--- src/rtl/multimode_wave_gen.sv ---
// multimode_wave_gen: phase-accumulator generator for saw/triangle/rhomboid/square waves
// with a pending configuration that is swapped in only at a period boundary.
module multimode_wave_gen #(
  parameter int WIDTH  = 8,
  parameter int STEP_W = 8
) (
  input  logic              clk,
  input  logic              rst,
  input  logic              en,
  input  logic              load,
  input  logic [1:0]        mode,
  input  logic [STEP_W-1:0] step,
  output logic [WIDTH-1:0]  wave_out,
  output logic              sample_valid,
  output logic              period_start,
  output logic              cfg_pending
);
  typedef enum logic [1:0] {IDLE, RUN, RUN_PEND} state_t;
  state_t           state, state_nx;
  logic [WIDTH-1:0] ph, step_act, pend_step, base, wave_nx;
  logic [WIDTH:0]   sum;
  logic [1:0]       mode_act, pend_mode;
  logic             toggle, apply;
  always_comb begin
    sum      = {1'b0, ph} + {1'b0, step_act};
    apply    = cfg_pending && (state == IDLE || step_act == '0 || (en && sum[WIDTH]));
    base     = ph[WIDTH-1] ? ~ph : ph;
    wave_nx  = mode_act == 2'd0 ? ph :
               mode_act == 2'd1 ? (ph[WIDTH-1] ? ~{ph[WIDTH-2:0], 1'b0} : {ph[WIDTH-2:0], 1'b0}) :
               mode_act == 2'd2 ? (toggle ? base : ~base + 1'b1) :
               {WIDTH{ph[WIDTH-1]}};
    state_nx = !en ? IDLE : (load || (cfg_pending && !apply)) ? RUN_PEND : RUN;
  end
  always_ff @(posedge clk or negedge rst) begin
    if (!rst) begin
      state        <= IDLE;
      ph           <= '0;
      wave_out     <= '0;
      sample_valid <= 1'b0;
      period_start <= 1'b0;
      cfg_pending  <= 1'b0;
      toggle       <= 1'b1;
      mode_act     <= 2'd0;
      step_act     <= WIDTH'(1);
      pend_mode    <= 2'd0;
      pend_step    <= '0;
    end else begin
      state        <= state_nx;
      sample_valid <= en;
      period_start <= en && ph < step_act;
      cfg_pending  <= load || (cfg_pending && !apply);
      if (load) begin
        pend_mode <= mode;
        pend_step <= WIDTH'(step);
      end
      if (en) begin
        wave_out <= wave_nx;
        ph       <= sum[WIDTH-1:0];
        toggle   <= ~toggle;
      end
      // apply overrides the phase advance; the sample above still used the old config
      if (apply) begin
        mode_act <= pend_mode;
        step_act <= pend_step;
        ph       <= '0;
        toggle   <= 1'b1;
      end
    end
  end
endmodule

--- config.mk ---
export PLATFORM = asap7
export DESIGN_NAME = multimode_wave_gen
export DESIGN_NICKNAME = d
export VERILOG_FILES = /design/src/rtl/multimode_wave_gen.sv
export SDC_FILE = /design/constraint.sdc
export NUM_CORES = 1
export LEC_CHECK = 0
export ABC_AREA = 1
export BUFFER_PORTS_ARGS = -buffer_cell BUFx2_ASAP7_75t_R
export CAP_MARGIN = 5
export CORE_MARGIN = 0.75
export CORE_UTILIZATION = 55
export CORNER = TC
export CTS_CLUSTER_SIZE = 16
export DETAILED_ROUTE_END_ITERATION = 10
export HOLD_SLACK_MARGIN = 10.0
export PLACE_DENSITY = 0.76
export SKIP_LAST_GASP = 1
export SYNTH_ARGS = -nofsm -noshare
export SYNTH_HDL_FRONTEND = slang
export SYNTH_SLANG_ARGS = --single-unit
--- constraint.sdc ---
# times in ps, capacitances in fF
create_clock -name clk -period 620 [get_ports clk]
set_clock_uncertainty 5 [all_clocks]
set_input_delay 124 -clock clk [delete_from_list [all_inputs] [get_ports clk]]
set_output_delay 124 -clock clk [all_outputs]
set_load 0.5 [all_outputs]
==> run summary, run 1 <==
Bufs on Longest Clock Path: 2
Final setup fails: 0
Sequential Area: 15.9 um^2
Layout cell share with drive strength beyond 1: 0.214
Clock root cell: BUFx2
Vias in the first global route: 2448
Slew margin rel.: 0.420
Worst r2r src: ph[1]
Final WS setup: 212 ps
# IOs: 25
CP delay by family, top: simple AND/OR/NAND/NOR gates
GRT overflow: 0
Port bufs: 24
Fill cells: 399
Starting Density: 0.569
Crit Path Max Fanout: 29
Fin nets: 375
Final Power: 0.456 mW
Core area: 72.3 um^2
Post-synth top area share: 0.387
#FFs+latches synth: 42
Status: completed
Initial DRC Count: 41
Most frequent cells in the layout: INVx1 (48), DFFASRHQNx1 (42), TIEHIx1 (42)
IR drop worst, VDD: 0.00215 V
Crit path cell chain: INVx1 > FAx1 > INVx1 > MAJx2 > AO21x2 > NAND2x2 > NAND2x1 > AOI21x1 > NOR2x2 > NAND2x1 > OAI21x1
CP required: 665 ps
# clock sinks: 42
HPWL Detailed: 462 um
Post-synthesis instance total: 301
Largest net degree at the start of global routing: 43
Hold/Removal Path Class: reg2reg
Number of max-slew violations in the final report: 0
Crit path time final: 408 ps
Die Height: 10.1 um
Deepest level of the CTS H-tree: 2
PD cells: 10000 mW/mm^2
GRT Total Usage: 0.0788
DRC: 0
YS warnings: 1
Via count: 2573
Skew-Pair Late Insertion Delay: 56 ps
Die area: 103 um^2
CTS clk-pin slew, worst paths: 41 ps
Routed wire length: 612 um
Crit end category: flop
First-pass DRT Iterations: 4
Arr. time, crit path: 452 ps
FF-to-FF setup slack: 212 ps
Detail-routed via count per cell: 6.10
Crit path from: ph[1]
Syn avg cell area: 0.137 um^2
DP Worst Slack: 222 ps
WS Path Type: reg2reg
Die W: 10.1 um
Fin crit share: 0.657
Drt wl/cell: 1.45 um
Hold Crit Depth: 1
Slowest-stage cell, CP: DFFASRHQNx1
Synth top area cells: DFFASRHQNx1 (39%), NOR2x1 (7.0%), OAI21x1 (6.2%)
Final hold vios: 0
Placer congestion estimate: 0.559
Setup TNS Final: 0 ps
Synth unique cells: 37
Worst R2R Path Depth: 11
CTS tree: done
RSZ-0062 raised after global routing: no
Netlist Area Pre-Place: 41.1 um^2
WP depth: 11
Static leakage: 26.6 nW
Post-route antenna net violation count: 0
Maxcap violations: 0
Area of the multi-input gates: 21.1 um^2
Post-CTS Setup Inserts: 0
Sequential share of the synthesized area: 0.387
Post_cts resized: 0
Cts-stage hold buffer count: 0
Layout area overhead: 10.5%
Row count: 31
Cts bufs inserted: 5
# diodes: 0
Crit start category: flop
CP bufs+invs: 2
CP peak stage delay: 78 ps
Worst setup path endpoint: step_act[0]
Max Freq: 2450 MHz
Most common cell after layout, fill and taps aside: INVx1
Worst slew pin tran: 186 ps
RR Endpoint: step_act[0]
Synth area leader: DFFASRHQNx1
First-pass GRT wire length: 1040 um
## final cells by class
| class | count | area share |
|---|---|---|
| tie cells | 42 | 0.0404 |
| multi-input cells | 191 | 0.464 |
| inverters | 53 | 0.0533 |
| clock buffers | 5 | 0.00802 |
| repair buffers | 24 | 0.0385 |
| well taps | 62 | 0.0398 |
| clock inverters | 3 | 0.00546 |
| flip-flops and latches | 42 | 0.350 |
## sequential cells by signal (all words and copies together), names as in the netlist
| name | count |
|---|---|
| sample_valid | 1 |
| wave_out | 8 |
| toggle | 1 |
| cfg_pending | 1 |
| period_start | 1 |
| step_act | 8 |
| state | 2 |
| ph | 8 |
| mode_act | 2 |
| pend_mode | 2 |
| pend_step | 8 |
## worst min-delay path by stage
| stage | slack (ps) | startpoint | end |
|---|---|---|---|
| after CTS | 51 | wave_out[2] | wave_out[2] |
| after global placement | 53 | wave_out[7] | wave_out[7] |
| after detailed placement | 53 | wave_out[2] | wave_out[2] |
| after floorplan | 51 | wave_out[7] | wave_out[7] |
| final | 51 | wave_out[2] | wave_out[2] |
| after global routing | 53 | wave_out[2] | wave_out[2] |
## logic make-up after synthesis
kind of cell | after synthesis | share of synthesized area
and+or+nand+nor | 87 | 0.200
DFF | 42 | 0.387
xor gates and xnor gates | 15 | 0.0585
buffers and inverters | 67 | 0.0993
AOI/OAI and AO/OA | 86 | 0.241
adders and majority gates | 3 | 0.0131
other | 1 | 0.00106
## power by group
group	internal (mW)	switching, mW	total (mW)
clock network	0.0105	0.0284	0.0389
registers	0.107	0.0393	0.147
logic	0.121	0.149	0.270
## per-stage QoR
stage	instances	utilization	hold slack, ps	area [um^2]
floorplan	342	-	50.8	42.9
global placement	414	0.620	53.1	44.8
detailed placement	414	0.620	53.5	44.8
CTS	422	0.628	51.3	45.4
global route	422	0.628	53.5	45.4
finish	422	0.628	51.1	45.4
## layer usage
metal	share of wire	GRT usage	vias to the layer above	routed length [um]
M4	0.054	0.0191	12	33
M7	0	0	-	0
M6	0	0	0	0
M2	0.41	0.180	1446	248
M5	0.016	0.0178	0	10
M1	-	-	1029	-
M3	0.52	0.165	86	319
## synthesized netlist by cell type
cell,count
INVx1,48
DFFASRHQNx1,42
NOR2x1,33
NAND2x1,28
AO21x1,27
OAI21x1,22
AOI21x1,13
XOR2x2,11
AND2x2,8
BUFx2,8
AOI211x1,6
NOR2x2,4
OR3x1,4
XNOR2x2,4
AND4x1,3
AO221x1,3
BUFx6f,3
INVx2,3
OA211x2,3
AND2x4,2
AO22x1,2
AOI22x1,2
BUFx12f,2
FAx1,2
INVx3,2
NAND3x1,2
OA21x2,2
OA22x2,2
OAI22x1,2
AND3x1,1
AO21x2,1
AOI221x1,1
BUFx4f,1
MAJx2,1
NAND2x2,1
OR2x2,1
TIEHIx1,1
Note: power is estimated with default switching activity, not from simulation.
==> run 2: changes to the inputs <==
Clock period 620 ps to 420 ps, I/O delays scaled along.
==> run summary, run 2 (synthesis gave the netlist of run 1 again) <==
Status: completed
Vias in the first global route: 2534 (+3.5%)
Final WS setup: 39.0 ps (-174 ps)
Hold/Removal Path Class: in2async
Non-filler cells, final: 427 (+1.2%)
Crit path time final: 381 ps (-26.5 ps)
IR drop worst, VDD: 0.00343 V (+59%)
Port bufs: 24 (unchanged)
GRT overflow: 0 (unchanged)
Crit end category: flop
Slowest-stage cell, CP: DFFASRHQNx1
Layout cell share with drive strength beyond 1: 0.225 (+0.0108)
Detail-routed via count per cell: 5.97 (-2.1%)
Core area: 72.3 um^2 (unchanged)
Static leakage: 27.5 nW (+3.4%)
Area of the multi-input gates: 21.1 um^2 (unchanged)
# IOs: 25 (unchanged)
Most frequent cells in the layout: INVx1 (48), DFFASRHQNx1 (42), TIEHIx1 (42)
Arr. time, crit path: 427 ps (-25 ps)
Post-CTS Setup Inserts: 0 (unchanged)
DP Cell Count: 419 (+1.2%)
CP peak stage delay: 77 ps (about the same)
Crit Path Max Fanout: 25 (-14%)
Final std cell area, no fill: 46.1 um^2 (+1.4%)
First-pass GRT wire length: 1090 um (+4.4%)
CP required: 466 ps (-199 ps)
CTS tree: done
Largest net degree at the start of global routing: 27 (-37%)
RSZ-0062 raised after global routing: no
Maxcap violations: 0 (unchanged)
Deepest level of the CTS H-tree: 2 (unchanged)
DRC: 0 (unchanged)
CP delay by family, top: buffers and inverters
Setup TNS Final: 0 ps (unchanged)
Post_cts resized: 0 (unchanged)
# diodes: 0 (unchanged)
First-pass DRT Iterations: 4 (unchanged)
Layout area overhead: 12.0%
Fin crit share: 0.907 (+0.250)
WS Path Type: reg2reg
Post-route antenna net violation count: 0 (unchanged)
Crit path cell chain: INVx1 > FAx1 > INVx1 > MAJx2 > AO21x2 > NAND2x2 > NAND2x1 > AOI21x1 > NOR2x2 > BUFx6f > NAND2x1 > OAI21x1
DP Area: 45.3 um^2 (+1.1%)
PD cells: 14900 mW/mm^2 (+49%)
GRT Total Usage: 0.0818 (+0.00302)
Routed wire length: 632 um (+3.3%)
Drt wl/cell: 1.48 um (+2.1%)
Slew margin rel.: 0.470 (+0.0501)
CP bufs+invs: 3 (+1)
Clock root cell: BUFx2
Sequential Area: 15.9 um^2 (unchanged)
Cts-stage hold buffer count: 0 (unchanged)
Fill cells: 415 (+4.0%)
CTS clk-pin slew, worst paths: 44 ps (+3 ps)
Cts bufs inserted: 5 (unchanged)
Fin nets: 380 (+1.3%)
Worst slew pin tran: 170 ps (-16.0 ps)
Placer congestion estimate: 0.578 (+3.5%)
Die Height: 10.1 um (unchanged)
DP Worst Slack: 45.8 ps (-177 ps)
Row count: 31 (unchanged)
Final setup fails: 0 (unchanged)
HPWL Detailed: 488 um (+5.8%)
Starting Density: 0.569 (unchanged)
Number of max-slew violations in the final report: 0 (unchanged)
Max Freq: 2620 MHz (+7.0%)
Die W: 10.1 um (unchanged)
Bufs on Longest Clock Path: 2 (unchanged)
Most common cell after layout, fill and taps aside: INVx1
Via count: 2550 (-0.89%)
# clock sinks: 42 (unchanged)
Initial DRC Count: 43 (+4.9%)
Skew-Pair Late Insertion Delay: 56 ps (about the same)
Final hold vios: 0 (unchanged)
FF-to-FF setup slack: 39 ps (-174 ps)
Die area: 103 um^2 (unchanged)
Crit start category: flop
run 2: cell count changes in the layout (fill, tap and decap cells not counted):
cell | before | now
BUFx6f | 0 | 1
BUFx3 | 0 | 4
INVx4 | 2 | 1
BUFx8 | 0 | 1
INVx3 | 3 | 2
INVx6 | 0 | 1
run 2: metal layers:
metal,wire length (um),GRT usage
M5,12,0.0199
M7,0,0
M6,0,0
M4,39,0.0158
M3,335,0.178
M2,244,0.182
run 2: worst paths after layout:
| path | from | end | cells past startpoint |
|---|---|---|---|
| worst min register to register | wave_out[2] | wave_out[2] | 1 |
| worst max register to register | ph[1] | mode_act[0] | 12 |
| max in group asynchronous | rst | step_act[2] | 2 |
| worst max-delay path | ph[1] | mode_act[0] | 12 |
| min in group clk | step[7] | pend_step[7] | 2 |
| worst min-delay path | rst | pend_step[6] | 1 |
run 2: final cells by class:
type                            count  share of cell area
Tie cell                           42              0.0399
Multi-Input combinational cell    191               0.458
Sequential cell                    42               0.346
Clock buffer                        6              0.0117
Tap cell                           62              0.0393
Inverter                           53              0.0525
Clock inverter                      2             0.00443
Timing Repair Buffer               29              0.0487
run 2: where the power goes:
part | internal, mW | switching (mW)
combinational | 0.183 | 0.228
clock | 0.0231 | 0.0428
sequential | 0.158 | 0.0528
total | 0.364 | 0.323
run 2: worst register-to-register path, stage by stage, from the launching register on:
cell and delay (ps):
DFFASRHQNx1 77, INVx1 30, FAx1 29, INVx1 23, MAJx2 32, AO21x2 32
NAND2x2 13, NAND2x1 10, AOI21x1 23, NOR2x2 25, BUFx6f 35, NAND2x1 32
OAI21x1 13
run 2: per-stage QoR:
step / utilization / hold WS [ps] / total power [mW]
6_report: 0.637 / 33.8 / 0.688
5_1_grt: 0.637 / 29.6 / 0.719
4_1_cts: 0.637 / 33.1 / 0.690
3_5_place_dp: 0.627 / 52.8 / 0.626
3_3_place_gp: 0.627 / 52.9 / 0.621
2_1_floorplan: - / 50.8 / 0.592
==> run 3: changes to the inputs <==
Settings changed: CORE_ASPECT_RATIO set to 1.75.
==> run summary, run 3 (synthesis gave the netlist of run 1 again) <==
GRT overflow: 0 (unchanged)
Max Freq: 2720 MHz (+3.6%)
Fin nets: 380 (unchanged)
Via count: 2620 (+2.7%)
PD cells: 15100 mW/mm^2 (+0.81%)
Placer congestion estimate: 0.510 (-12%)
Non-filler cells, final: 448 (+4.9%)
Post-CTS Setup Inserts: 0 (unchanged)
GRT Total Usage: 0.0860 (+0.00420)
Largest net degree at the start of global routing: 43 (+59%)
Vias in the first global route: 2602 (+2.7%)
Core area: 73.5 um^2 (+1.6%)
Bufs on Longest Clock Path: 2 (unchanged)
Arr. time, crit path: 414 ps (-13 ps)
Initial DRC Count: 40 (-7.0%)
Hold/Removal Path Class: in2reg
CP delay by family, top: buffers and inverters
Crit end category: flop
First-pass DRT Iterations: 2 (-2)
Final std cell area, no fill: 46.8 um^2 (+1.6%)
Number of max-slew violations in the final report: 0 (unchanged)
Most common cell after layout, fill and taps aside: INVx1
DP Area: 45.9 um^2 (+1.3%)
Worst slew pin tran: 188 ps (+18.2 ps)
Die Height: 12.9 um (+28%)
Die area: 104 um^2 (+1.0%)
IR drop worst, VDD: 0.00420 V (+22%)
Cts-stage hold buffer count: 0 (unchanged)
Final setup fails: 0 (unchanged)
Skew-Pair Late Insertion Delay: 57 ps (about the same)
Post-route antenna net violation count: 0 (unchanged)
Layout cell share with drive strength beyond 1: 0.223 (-0.00213)
Row count: 42 (+35%)
Starting Density: 0.560 (-0.00902)
RSZ-0062 raised after global routing: no
Crit path cell chain: INVx1 > FAx1 > INVx1 > MAJx2 > AO21x2 > NAND2x2 > NAND2x1 > AOI21x1 > NOR2x2 > BUFx3 > NAND2x1 > OAI21x1
Final hold vios: 0 (unchanged)
CP peak stage delay: 72 ps (-5 ps)
First-pass GRT wire length: 1140 um (+5.4%)
Port bufs: 24 (unchanged)
Fill cells: 423 (+1.9%)
CTS tree: done
Crit path time final: 368 ps (-13.1 ps)
Final hold slack: 38.2 ps (+4.46 ps)
Static leakage: 27.7 nW (+0.92%)
Detail-routed via count per cell: 5.85 (-2.1%)
Crit start category: flop
Maxcap violations: 0 (unchanged)
Slowest-stage cell, CP: DFFASRHQNx1
Drt wl/cell: 1.49 um (+0.74%)
Cts bufs inserted: 5 (unchanged)
# clock sinks: 42 (unchanged)
Fin crit share: 0.876 (-0.0312)
Die W: 8.04 um (-21%)
Setup TNS Final: 0 ps (unchanged)
Post_cts resized: 0 (unchanged)
CP required: 466 ps (about the same)
Deepest level of the CTS H-tree: 2 (unchanged)
Layout area overhead: 13.8%
Slew margin rel.: 0.413 (-0.0568)
Routed wire length: 668 um (+5.7%)
Crit Path Max Fanout: 17 (-32%)
WS Path Type: reg2reg
Most frequent cells in the layout: INVx1 (48), DFFASRHQNx1 (42), TIEHIx1 (42)
CTS clk-pin slew, worst paths: 24 ps (-20 ps)
HPWL Detailed: 518 um (+6.1%)
CP bufs+invs: 3 (unchanged)
DP Cell Count: 441 (+5.3%)
# diodes: 0 (unchanged)
DRC: 0 (unchanged)
# IOs: 25 (unchanged)
Clock root cell: BUFx4
Status: completed
==> run 3: cell types whose count changed in the layout (fill, tap and decap cells not counted) <==
cell and change:
INVx6 -1, INVx4 -1, BUFx2 -5, BUFx4 +5, BUFx8 -1, BUFx10 +2
BUFx3 +1, BUFx6f -1
==> run 3: path summary, 6_finish.rpt <==
check                                    end        start  slack [ps]  depth (start not counted)
worst max-delay path             step_act[1]        ph[1]          52                         12
worst min-delay path            pend_mode[0]      mode[0]          38                          2
worst max register to register   step_act[1]        ph[1]          52                         12
worst min register to register   wave_out[2]  wave_out[2]          53                          1
max in group asynchronous        step_act[0]          rst         272                          1
min in group asynchronous        wave_out[4]          rst          53                          1
==> run 3: stage by stage <==
| step | total power, mW | utilization | setup WS (ps) |
|---|---|---|---|
| after floorplan | 0.592 | - | 69.6 |
| after CTS | 0.707 | 0.637 | 52.8 |
| after detailed placement | 0.628 | 0.625 | 55.9 |
| final | 0.705 | 0.637 | 52.1 |
| after global placement | 0.622 | 0.625 | 61.7 |
| after global routing | 0.733 | 0.637 | 39.3 |
==> run 3: worst register-to-register path, delay by kind of cell (launching register included) <==
family	cells	stage delay, ps
AO/OA/AOI/OAI	3	67
adder cells (fa/ha/maj)	2	63
buffers and inverters	3	92
flip-flops	1	72
AND/OR/NAND/NOR	4	64
==> run 3: area by class of cell <==
cell class                 count  area [um^2]  share of cell area
timing repair buffer          29         2.19              0.0467
tap                           84         2.45              0.0523
tie                           42         1.84              0.0392
inverter                      53         2.42              0.0517
sequential                    42         15.9               0.340
clock buffer                   7        0.919              0.0196
multi-input combinational    191         21.1               0.450
==> run 3: per-layer routing <==
metal / track usage / vias to the layer above / routed length [um]
M6: 0 / 0 / 0
M2: 0.146 / 1484 / 208
M4: 0.0168 / 14 / 30
M7: 0 / - / 0
M1: - / 1038 / -
M5: 0.0305 / 0 / 19
M3: 0.219 / 84 / 409
==> run 3: power breakdown <==
part | leakage, nW | total (mW) | internal, mW | switching (mW)
clock network | 1.21 | 0.0794 | 0.0415 | 0.0379
registers | 7.11 | 0.214 | 0.159 | 0.0548
logic | 19.4 | 0.411 | 0.181 | 0.230
total | 27.7 | 0.705 | 0.382 | 0.322
